### config.mk
export PLATFORM = ihp-sg13g2
export DESIGN_NAME = multiplex
export DESIGN_NICKNAME = d
export VERILOG_FILES = /design/src/rtl/multiplex.sv
export SDC_FILE = /design/constraint.sdc
export NUM_CORES = 1
export LEC_CHECK = 0
export ABC_AREA = 1
export BUFFER_PORTS_ARGS = -buffer_cell sg13g2_buf_4
export CORE_AREA = 25 25 336 339
export DETAILED_ROUTE_END_ITERATION = 16
export DIE_AREA = 0 0 361 364
export PLACE_DENSITY = 0.46
export SLEW_MARGIN = 20
export SYNTH_ARGS = -nofsm -noshare
export SYNTH_HDL_FRONTEND = slang
export SYNTH_SLANG_ARGS = --single-unit
### constraint.sdc
create_clock -name clk -period 2.4 [get_ports clk]
set_input_delay 0.36 -clock clk [delete_from_list [all_inputs] [get_ports clk]]
set_output_delay 0.36 -clock clk [all_outputs]
set_load 0.01 [all_outputs]
### src/rtl/multiplex.sv
// multiplex: registered 32-way, 32-bit word selector on the register-file
// read path. Output = R[Signal], registered on clk, synchronous active-high
// reset to zero.
//
// Optional build macro MULTIPLEX_INREG_EN adds an input register stage
// (Signal and R0..R31), raising the latency from 1 to 2 cycles. The port
// list and the reset behaviour are the same in both builds.
module multiplex (
    input  logic        clk,
    input  logic        rst,
    input  logic [31:0] R0,
    input  logic [31:0] R1,
    input  logic [31:0] R2,
    input  logic [31:0] R3,
    input  logic [31:0] R4,
    input  logic [31:0] R5,
    input  logic [31:0] R6,
    input  logic [31:0] R7,
    input  logic [31:0] R8,
    input  logic [31:0] R9,
    input  logic [31:0] R10,
    input  logic [31:0] R11,
    input  logic [31:0] R12,
    input  logic [31:0] R13,
    input  logic [31:0] R14,
    input  logic [31:0] R15,
    input  logic [31:0] R16,
    input  logic [31:0] R17,
    input  logic [31:0] R18,
    input  logic [31:0] R19,
    input  logic [31:0] R20,
    input  logic [31:0] R21,
    input  logic [31:0] R22,
    input  logic [31:0] R23,
    input  logic [31:0] R24,
    input  logic [31:0] R25,
    input  logic [31:0] R26,
    input  logic [31:0] R27,
    input  logic [31:0] R28,
    input  logic [31:0] R29,
    input  logic [31:0] R30,
    input  logic [31:0] R31,
    input  logic [4:0]  Signal,
    output logic [31:0] Output
);

    // Port words gathered into an array so the mux can index them.
    logic [31:0] port_words [32];

    assign port_words[0]  = R0;
    assign port_words[1]  = R1;
    assign port_words[2]  = R2;
    assign port_words[3]  = R3;
    assign port_words[4]  = R4;
    assign port_words[5]  = R5;
    assign port_words[6]  = R6;
    assign port_words[7]  = R7;
    assign port_words[8]  = R8;
    assign port_words[9]  = R9;
    assign port_words[10] = R10;
    assign port_words[11] = R11;
    assign port_words[12] = R12;
    assign port_words[13] = R13;
    assign port_words[14] = R14;
    assign port_words[15] = R15;
    assign port_words[16] = R16;
    assign port_words[17] = R17;
    assign port_words[18] = R18;
    assign port_words[19] = R19;
    assign port_words[20] = R20;
    assign port_words[21] = R21;
    assign port_words[22] = R22;
    assign port_words[23] = R23;
    assign port_words[24] = R24;
    assign port_words[25] = R25;
    assign port_words[26] = R26;
    assign port_words[27] = R27;
    assign port_words[28] = R28;
    assign port_words[29] = R29;
    assign port_words[30] = R30;
    assign port_words[31] = R31;

    // Words and select actually seen by the mux (ports or registered copies).
    logic [31:0] mux_words [32];
    logic [4:0]  mux_sel;
    logic [31:0] sel_word;

`ifdef MULTIPLEX_INREG_EN
    logic [31:0] words_q [32];
    logic [4:0]  sel_q;

    // Input stage: capture select and all candidate words, cleared on reset.
    always_ff @(posedge clk) begin
        if (rst) begin
            sel_q <= 5'd0;
            for (int i = 0; i < 32; i++) begin
                words_q[i] <= 32'h0000_0000;
            end
        end else begin
            sel_q <= Signal;
            for (int i = 0; i < 32; i++) begin
                words_q[i] <= port_words[i];
            end
        end
    end

    assign mux_words = words_q;
    assign mux_sel   = sel_q;
`else
    assign mux_words = port_words;
    assign mux_sel   = Signal;
`endif

    // Selection: every 5-bit code picks exactly one word, passed unmodified.
    always_comb begin
        sel_word = mux_words[mux_sel];
    end

    // Output register: captures the selected word every cycle, zero on reset.
    always_ff @(posedge clk) begin
        if (rst) begin
            Output <= 32'h0000_0000;
        end else begin
            Output <= sel_word;
        end
    end

endmodule

==> run_results.csv, run 1 <==
group,metric,value,unit
run_status,status,"finished clean",
route,wirelength_metal2,70.21,mm
global_route,grt_pass1_wl,213.9,mm
floorplan,coreArea,96260,µm²
route,drt-total-wl,163.5,mm
worst_setup_path,worstPathMaxFanout,8,
cells_and_area,stdcell_count,3711,
power_and_ir_drop,seqPwrFrac,0.194,
worst_setup_path,endpoint_kind,"flip-flop",
floorplan,die_area,131400,µm²
yosys,yosysMostFrequentCell,"nand3_1",
placement,gp_congestion,0.7132,
yosys,ys_seq_elements,32,
sta,final_hold_viol_count,0,
floorplan,fp.dieH,364,µm
global_route,grt.overflow.total,0,
worst_setup_path,critical_path_class,"in -> reg",
clocking,cts_hold_buf,0,
cells_and_area,largest_register_ffs,32,
route,drt_iter0_markers,1513,
worst_hold_path,hold_class,"in -> reg",
global_route,grt_max_degree,9,
worst_setup_path,cp_data_required_time,2450,ps
placement,io_buffers,1062,
worst_setup_path,cpPeakStageDelay,190,ps
power_and_ir_drop,powerDensity,104.1,nW/µm²
route,dr_wl_metal3,88.54,mm
sta,slew_violations,0,
sta,worstMarginPinSlew,279.9,ps
floorplan,ios,1063,
clocking,clockBufferDepth,2,
cells_and_area,drive_above_1_share,0.3104,
power_and_ir_drop,p_sw_frac,0.3396,
placement,post-place-cells,3702,
sta,setup-violations-final,0,
route,highest_layer,"Metal5",
yosys,ys_seq_area_frac,0.06392,
cells_and_area,area_delta_synth_final,59.46,%
clocking,cts_inserted_buffers,9,
worst_setup_path,path_cells,"buf_4 > buf_8 > buf_1 > buf_1 > buf_1 > a21oi_1 > o21ai_1 > nand3_1 > nand3_1 > a21oi_1 > nor2_1",
worst_setup_path,startpoint_type,"input port",
sta,period_minus_slack,1754,ps
yosys,yosys_warnings,1,
power_and_ir_drop,peakVddDrop,6130,µV
cells_and_area,post-route-util,0.4062,
route,via_count,21090,
power_and_ir_drop,p_int,2.685,mW
worst_setup_path,slowest_stage,"buf_1",
power_and_ir_drop,power.leakage,3813,nW
worst_setup_path,crit_top_cell,"buf_1",
global_route,antenna_found_initial,0,
clocking,cts_resized,0,
yosys,yosys.area.top_type_share,0.2164,
floorplan,nWellTaps,0,
floorplan,placementRows,82,
power_and_ir_drop,pwr-share-clk,0.194,
yosys,ys_top_cells_by_area,"nand3_1 (22%), nand2_1 (14%), nand2b_1 (13%)",
route,vias_per_cell,5.683,
clocking,cts-root-buf,"buf_16",
sta,maxSlewHeadroom,0.8884,
worst_setup_path,critPathArrivalTime,1800,ps
placement,dp_slack,457.6,ps
sta,final.period_utilization,0.7308,
route,drt.antenna.violating_nets,0,
cells_and_area,regMostFlops,"Output",
sta,worst_slack,646.1,ps
worst_setup_path,crit_start,"Signal[2]",
clocking,cts_tree,"built",
worst_hold_path,holdCritStartpoint,"rst",
yosys,synth_top_cell_by_area,"nand3_1",
yosys,synth_common_cells,"nand3_1 (585), nand2_1 (469), nand2b_1 (338)",
yosys,ys.flop_type,"dfrbpq_1",
worst_setup_path,cp_top_family,"buffers and inverters",
sta,fin_setup_tns,0,ps
flow_run,maxCapViolations,0,
route,first_pass_iters,5,
sta,grt_setup_unrepaired,"no",
route,drc_errors,0,
cells_and_area,n_antenna_cell,0,
sta,drv_fanout,0,
route,wl_per_cell,44.06,µm
power_and_ir_drop,power.net_switching,1.383,mW
global_route,grt_util_all_layers,0.1556,
power_and_ir_drop,combPwrFrac,0.611,
cells_and_area,nets,4744,
clocking,cts.sinks,32,
yosys,syn_area,24520,µm²
clocking,clk_pin_slew,20,ps
global_route,first_global_vias,22340,
yosys,synth_cells,2471,
yosys,yosysUniqueCellTypes,25,
placement,hpwl,150.8,mm
sta,timing.fmax,570.2,MHz
yosys,avgSynthCellArea,9.924,µm²
clocking,cts_setup_buffers,0,
cells_and_area,top_regs,"Output (32)",
clocking,htree_levels,3,
worst_setup_path,cp.buffers_inverters,5,
floorplan,initial_utilization,0.2548,
route,wl_metal4,4.534,mm
floorplan,die_w,361,µm
cell families after synthesis:
logic type,count (synthesis),share of synthesized area
AND/OR/NAND/NOR,1719,0.6101
buffers and inverters,430,0.2186
AO/OA/AOI/OAI,289,0.1071
flip-flops,32,0.06392
other,1,0.0002959
layout make-up:
type	instances	area, µm²
Fill cell	6646	57160
Timing Repair Buffer	1424	18170
Multi-Input combinational cell	2008	17590
Sequential cell	32	1568
Inverter	206	1141
Clock buffer	9	408.2
Tie cell	32	232.2
metal layers:
metal   GRT usage  up-vias
Metal1          -    10500
Metal2     0.3169    10050
Metal5  0.0003853        -
Metal3     0.3017      528
Metal4   0.003549       10
worst paths after layout:
kind / end / slack (ps) / cells after the start
setup / recovery: Output[6] / 650 / 11
hold / removal: Output[20] / 340 / 2
stage by stage:
| step | hold WS, ps | instance area, µm² | power [mW] |
|---|---|---|---|
| final | 337.0 | 39100 | 4.071 |
| after floorplan | 409.9 | 24750 | 1.995 |
| after global placement | 509.1 | 38700 | 3.245 |
| after detailed placement | 514.3 | 38700 | 3.253 |
| after CTS | 319.4 | 39100 | 4.056 |
| after global routing | 314.1 | 39100 | 4.295 |
placed cells by master (no fill, tap or decap):
| cell type | netlist | layout |
|---|---|---|
| nand2_2 | 17 | 17 |
| nor2_1 | 139 | 139 |
| nor2_2 | 28 | 28 |
| nor3_1 | 21 | 21 |
| nand2b_1 | 338 | 338 |
| and2_1 | 5 | 5 |
| o21ai_1 | 116 | 116 |
| nor2b_2 | 2 | 2 |
| buf_4 | 66 | 1064 |
| nor2b_1 | 10 | 10 |
| buf_2 | 58 | 24 |
| nand3_1 | 585 | 585 |
| dfrbpq_1 | 32 | 32 |
| inv_2 | 1 | 1 |
| inv_4 | 1 | 1 |
| inv_8 | 1 | 1 |
| a21oi_1 | 172 | 172 |
| buf_1 | 5 | 332 |
| buf_8 | 74 | 4 |
| inv_1 | 203 | 203 |
| tiehi | 1 | 32 |
| buf_16 | 21 | 9 |
| nand3b_1 | 105 | 105 |
| a21oi_2 | 1 | 1 |
| nand2_1 | 469 | 469 |
power groups by stage:
| stage | sequential [mW] | combinational, mW | clock, mW |
|---|---|---|---|
| final | 0.791 | 2.49 | 0.792 |
| after global routing | 0.793 | 2.68 | 0.824 |
| after CTS | 0.791 | 2.47 | 0.797 |
| after detailed placement | 0.796 | 2.46 | 0 |
| after global placement | 0.795 | 2.45 | 0 |
| after floorplan | 0.801 | 1.19 | 0 |
Power figures use the tool's default switching activity.
==> run 2, diff against run 1 <==
Clock period 2.4 ns to 1.7 ns, I/O delays scaled along.
==> run 2 against run 1 <==
Routed wire length decreased by 1.1%. First-iteration DRC count decreased by 10%. Global-route usage decreased by 0.14 points. Core utilization increased by 1.2 points. Non-clock buffer count increased by 41. Critical path type unchanged. Largest cell class unchanged. Largest power group unchanged. Highest routed layer unchanged.
==> run_results.csv, run 2 (synthesis results as in run 1) <==
group,metric,value,unit
run_status,status,"finished clean",
cells_and_area,post-route-util,0.4179,
placement,io_buffers,1062,
sta,final.period_utilization,0.9106,
worst_setup_path,slowest_stage,"a21oi_1",
floorplan,placementRows,82,
sta,maxSlewHeadroom,0.8837,
cells_and_area,area_delta_synth_final,64.02,%
route,via_count,21190,
flow_run,maxCapViolations,0,
worst_setup_path,worstPathMaxFanout,7,
cells_and_area,largest_register_ffs,32,
placement,hpwl,149.6,mm
placement,gp_congestion,0.7056,
route,wl_per_cell,43.11,µm
sta,worstMarginPinSlew,291.7,ps
sta,grt_setup_unrepaired,"no",
floorplan,die_w,361,µm
clocking,cts-root-buf,"buf_16",
clocking,cts_inserted_buffers,9,
sta,drv_fanout,0,
global_route,antenna_found_initial,0,
floorplan,die_area,131400,µm²
sta,setup-violations-final,0,
route,first_pass_iters,5,
worst_setup_path,endpoint_kind,"flip-flop",
clocking,cts_resized,0,
worst_hold_path,holdPathEnd,"Output[20]",
power_and_ir_drop,powerDensity,145.3,nW/µm²
placement,dp_slack,-68.99,ps
global_route,grt_util_all_layers,0.1543,
cells_and_area,drive_above_1_share,0.3332,
clocking,cts_setup_buffers,0,
sta,timing.fmax,646.0,MHz
power_and_ir_drop,power.leakage,3754,nW
route,highest_layer,"Metal5",
worst_setup_path,cp.buffers_inverters,5,
placement,placed_cell_area,39820,µm²
floorplan,fp.dieH,364,µm
cells_and_area,n_fill_cell,6636,
cells_and_area,nets,4785,
route,drt.antenna.violating_nets,0,
clocking,htree_levels,3,
clocking,clockBufferDepth,2,
clocking,cts_hold_buf,0,
floorplan,ios,1063,
sta,final_hold_viol_count,0,
route,vias_per_cell,5.647,
clocking,clk_pin_slew,20,ps
worst_setup_path,cpPeakStageDelay,250,ps
power_and_ir_drop,peakVddDrop,6252,µV
sta,worst_slack,152.1,ps
worst_setup_path,cp_top_family,"buffers and inverters",
worst_hold_path,hold_depth,2,
route,wirelength_metal2,69.93,mm
worst_setup_path,startpoint_type,"input port",
route,drt_iter0_markers,1358,
route,drc_errors,0,
floorplan,initial_utilization,0.2548,
sta,holdWs,221.9,ps
cells_and_area,layout_commonest_cell,"buf_4",
cells_and_area,layout_common_cells,"buf_4 (1,077), nand3_1 (585), nand2_1 (469), nand2b_1 (338), buf_1 (275)",
worst_setup_path,critPathArrivalTime,1590,ps
route,dr_wl_metal3,87.35,mm
cells_and_area,n_antenna_cell,0,
global_route,grt_pass1_wl,213.2,mm
cells_and_area,design_area,40220,µm²
cells_and_area,regMostFlops,"Output",
floorplan,coreArea,96260,µm²
cells_and_area,top_regs,"Output (32)",
route,wl_metal4,4.125,mm
cells_and_area,seq_area,1568,µm²
global_route,first_global_vias,22560,
power_and_ir_drop,p_total,5.845,mW
sta,period_minus_slack,1548,ps
worst_setup_path,path_cells,"buf_4 > inv_4 > buf_8 > buf_4 > buf_1 > a21oi_1 > o21ai_1 > nand3_1 > nand3_1 > a21oi_1 > nor2_1",
clocking,cts_tree,"built",
worst_setup_path,cp_data_required_time,1740,ps
worst_setup_path,critical_path_class,"in -> reg",
floorplan,nWellTaps,0,
global_route,grt.overflow.total,0,
route,drt-total-wl,161.7,mm
global_route,grt_max_degree,9,
clocking,cts.sinks,32,
sta,slew_violations,0,
worst_hold_path,hold_class,"in -> reg",
cells_and_area,multiInputGateArea,17590,µm²
worst_hold_path,holdCritStartpoint,"rst",
## run 2: cell types whose count changed in the layout (fill, tap and decap cells not counted)
cell    change
buf_2      +50
buf_1      -57
buf_16      +3
buf_4      +13
buf_8      +32
## run 2: area by class of cell
type | count | area share
timing repair buffer | 1465 | 0.4795
multi-input combinational | 2008 | 0.4373
sequential | 32 | 0.03897
inverter | 206 | 0.02837
clock buffer | 9 | 0.01015
tie | 32 | 0.005774
## run 2: metal layers
| metal | track usage | vias to the layer above |
|---|---|---|
| Metal1 | - | 10590 |
| Metal2 | 0.3126 | 10060 |
| Metal3 | 0.2990 | 526 |
| Metal4 | 0.004412 | 16 |
| Metal5 | 0.0007964 | - |
## run 2: worst max path at each step
| stage | startpoint | end | slack, ps | cells past startpoint |
|---|---|---|---|---|
| 4_1_cts | Signal[0] | Output[25] | 130 | 11 |
| 2_1_floorplan | Signal[2] | Output[11] | 570 | 12 |
| 5_1_grt | Signal[0] | Output[25] | 30 | 11 |
| 3_5_place_dp | Signal[0] | Output[25] | -70 | 11 |
| 3_3_place_gp | Signal[0] | Output[25] | -60 | 11 |
| 6_report | Signal[0] | Output[25] | 150 | 11 |
## run 2: report_power, final
part	switching (mW)	total, mW	internal, mW
clock network	0.326	1.10	0.768
registers	0.0182	1.12	1.10
logic	1.60	3.63	2.03
## run 2: per-stage QoR
stage | std cells | TNS, ps
detailed placement | 3743 | -68.99
global placement | 3743 | -59.99
global route | 3752 | 0
finish | 3752 | 0
floorplan | 2502 | 0
CTS | 3752 | 0
==> run 3, diff against run 2 <==
Settings changed: ABC_AREA 1 to unset, PLACE_DENSITY 0.46 to 0.38.
==> run 3 against run 2 <==
Power shrank 5.7%. Core utilization shrank 7.9 points. First-iteration DRC count shrank 63%. Sequential power is essentially flat. Sequential cell count is the same. Synthesized cell count shrank 72%.
==> run_results.csv, run 3 <==
group,metric,value,unit
placement,hpwl,128.5,mm
clocking,cts_inserted_buffers,9,
worst_setup_path,startpoint_type,"input port",
power_and_ir_drop,powerDensity,168.9,nW/µm²
yosys,ys_top_cells_by_area,"mux4_1 (57%), dfrbpq_1 (9.2%), buf_16 (7.4%)",
route,drt-total-wl,136.8,mm
yosys,syn_area,17130,µm²
yosys,ys.flop_type,"dfrbpq_1",
route,vias_per_cell,6.202,
yosys,yosys_warnings,1,
clocking,clk_pin_slew,20,ps
cells_and_area,multiInputGateArea,13160,µm²
clocking,cts_hold_buf,0,
yosys,ys_seq_area_frac,0.09153,
route,drc_errors,0,
power_and_ir_drop,p_sw_frac,0.2657,
worst_setup_path,cpPeakStageDelay,280,ps
floorplan,fp.dieH,364,µm
worst_setup_path,cp.buffers_inverters,4,
worst_setup_path,path_cells,"buf_4 > buf_8 > buf_2 > buf_8 > mux4_1 > o21ai_1 > a221oi_1",
worst_setup_path,crit_top_cell,"buf_8",
sta,setup-violations-final,0,
global_route,grt_pass1_wl,170.9,mm
route,first_pass_iters,4,
cells_and_area,nets,2879,
clocking,cts_resized,0,
sta,grt_setup_unrepaired,"no",
sta,final.period_utilization,0.8491,
sta,worstMarginPinSlew,383.0,ps
power_and_ir_drop,pwr-share-clk,0.204,
cells_and_area,largest_register_ffs,32,
placement,gp_congestion,0.7091,
worst_setup_path,slowest_stage,"o21ai_1",
flow_run,maxCapViolations,0,
cells_and_area,layout_commonest_cell,"buf_4",
clocking,cts.sinks,32,
sta,fin_setup_tns,0,ps
sta,slew_violations,0,
sta,timing.fmax,692.8,MHz
run_status,status,"finished clean",
floorplan,die_area,131400,µm²
cells_and_area,seq_area,1568,µm²
power_and_ir_drop,peakVddDrop,2757,µV
clocking,cts_setup_buffers,0,
sta,holdWs,256.3,ps
route,via_count,11450,
global_route,grt_max_degree,9,
global_route,antenna_found_initial,0,
placement,dp_slack,30.79,ps
yosys,yosysUniqueCellTypes,30,
floorplan,ios,1063,
cells_and_area,design_area,32620,µm²
worst_setup_path,critPathArrivalTime,1470,ps
yosys,avgSynthCellArea,25.11,µm²
clocking,clockBufferDepth,2,
global_route,grt_util_all_layers,0.1318,
placement,io_buffers,1062,
cells_and_area,regMostFlops,"Output",
yosys,synth_common_cells,"mux4_1 (257), mux2_1 (55), o21ai_1 (55)",
power_and_ir_drop,p_int,4.042,mW
cells_and_area,top_regs,"Output (32)",
sta,final_hold_viol_count,0,
clocking,cts_tree,"built",
floorplan,nWellTaps,0,
worst_hold_path,hold_class,"in -> reg",
global_route,first_global_vias,13550,
cells_and_area,area_delta_synth_final,90.47,%
route,wl_per_cell,74.09,µm
yosys,ys_seq_elements,32,
worst_setup_path,critical_path_class,"in -> reg",
sta,worst_slack,256.5,ps
clocking,cts-root-buf,"buf_16",
power_and_ir_drop,seqPwrFrac,0.205,
power_and_ir_drop,power.leakage,4315,nW
cells_and_area,layout_common_cells,"buf_4 (1,070), mux4_1 (257), buf_1 (83), mux2_1 (55), o21ai_1 (55)",
sta,maxSlewHeadroom,0.8472,
worst_setup_path,worstPathMaxFanout,8,
sta,drv_fanout,0,
cells_and_area,post-route-util,0.3389,
clocking,htree_levels,3,
cells_and_area,n_fill_cell,6236,
global_route,grt.overflow.total,0,
floorplan,die_w,361,µm
yosys,yosysMostFrequentCell,"mux4_1",
floorplan,initial_utilization,0.1779,
power_and_ir_drop,power.net_switching,1.464,mW
placement,placed_cell_area,32210,µm²
sta,period_minus_slack,1444,ps
cells_and_area,n_antenna_cell,0,
floorplan,coreArea,96260,µm²
worst_setup_path,endpoint_kind,"flip-flop",
worst_setup_path,cp_data_required_time,1730,ps
yosys,synth_top_cell_by_area,"mux4_1",
worst_setup_path,cp_top_family,"buffers and inverters",
cells_and_area,drive_above_1_share,0.6284,
route,drt.antenna.violating_nets,0,
yosys,synth_cells,682,
yosys,yosys.area.top_type_share,0.5717,
floorplan,placementRows,82,
route,drt_iter0_markers,497,
power_and_ir_drop,combPwrFrac,0.591,
-- run 3: final timing paths --
path / to / slack (ps) / startpoint / depth (start not counted)
setup / recovery: Output[10] / 260 / Signal[2] / 7
hold / removal: Output[20] / 260 / rst / 2
-- run 3: per-layer routing --
| layer | global-route usage | routed length [µm] | part of all wire |
|---|---|---|---|
| Metal2 | 0.2578 | 58610 | 0.43 |
| Metal3 | 0.2637 | 76420 | 0.56 |
| Metal4 | 0.002302 | 1442 | 0.011 |
| Metal5 | 0.001002 | 295 | 0.0022 |
-- run 3: kinds of logic (layout without fill, tap and decap cells) --
logic type      after synthesis  count (layout)  share of synthesized area
mux                         312             312                     0.6300
simple gates                119             119                    0.06780
compound gates              111             111                    0.07051
buf+inv                     107            1240                     0.1397
flops                        32              32                    0.09153
other cells                   1              32                  0.0004237
-- run 3: area by class of cell --
| type | count | share of cell area |
|---|---|---|
| multi-input cells | 542 | 0.4034 |
| repair buffers | 1222 | 0.5273 |
| flip-flops and latches | 32 | 0.04805 |
| clock buffers | 9 | 0.01251 |
| inverters | 9 | 0.001613 |
| tie cells | 32 | 0.007119 |
-- run 3: power by group through the flow --
| stage | logic, mW | registers (mW) | clock network [mW] |
|---|---|---|---|
| 2_1_floorplan | 1.45 | 1.14 | 0 |
| 3_3_place_gp | 3.26 | 1.14 | 0 |
| 3_5_place_dp | 3.27 | 1.14 | 0 |
| 4_1_cts | 3.28 | 1.13 | 1.15 |
| 5_1_grt | 3.45 | 1.14 | 1.19 |
| 6_report | 3.25 | 1.13 | 1.12 |
-- run 3: through the flow --
step / std cells / power (mW)
after CTS: 1846 / 5.566
final: 1846 / 5.510
after global placement: 1837 / 4.396
after detailed placement: 1837 / 4.404
after global routing: 1846 / 5.776
after floorplan: 713 / 2.594
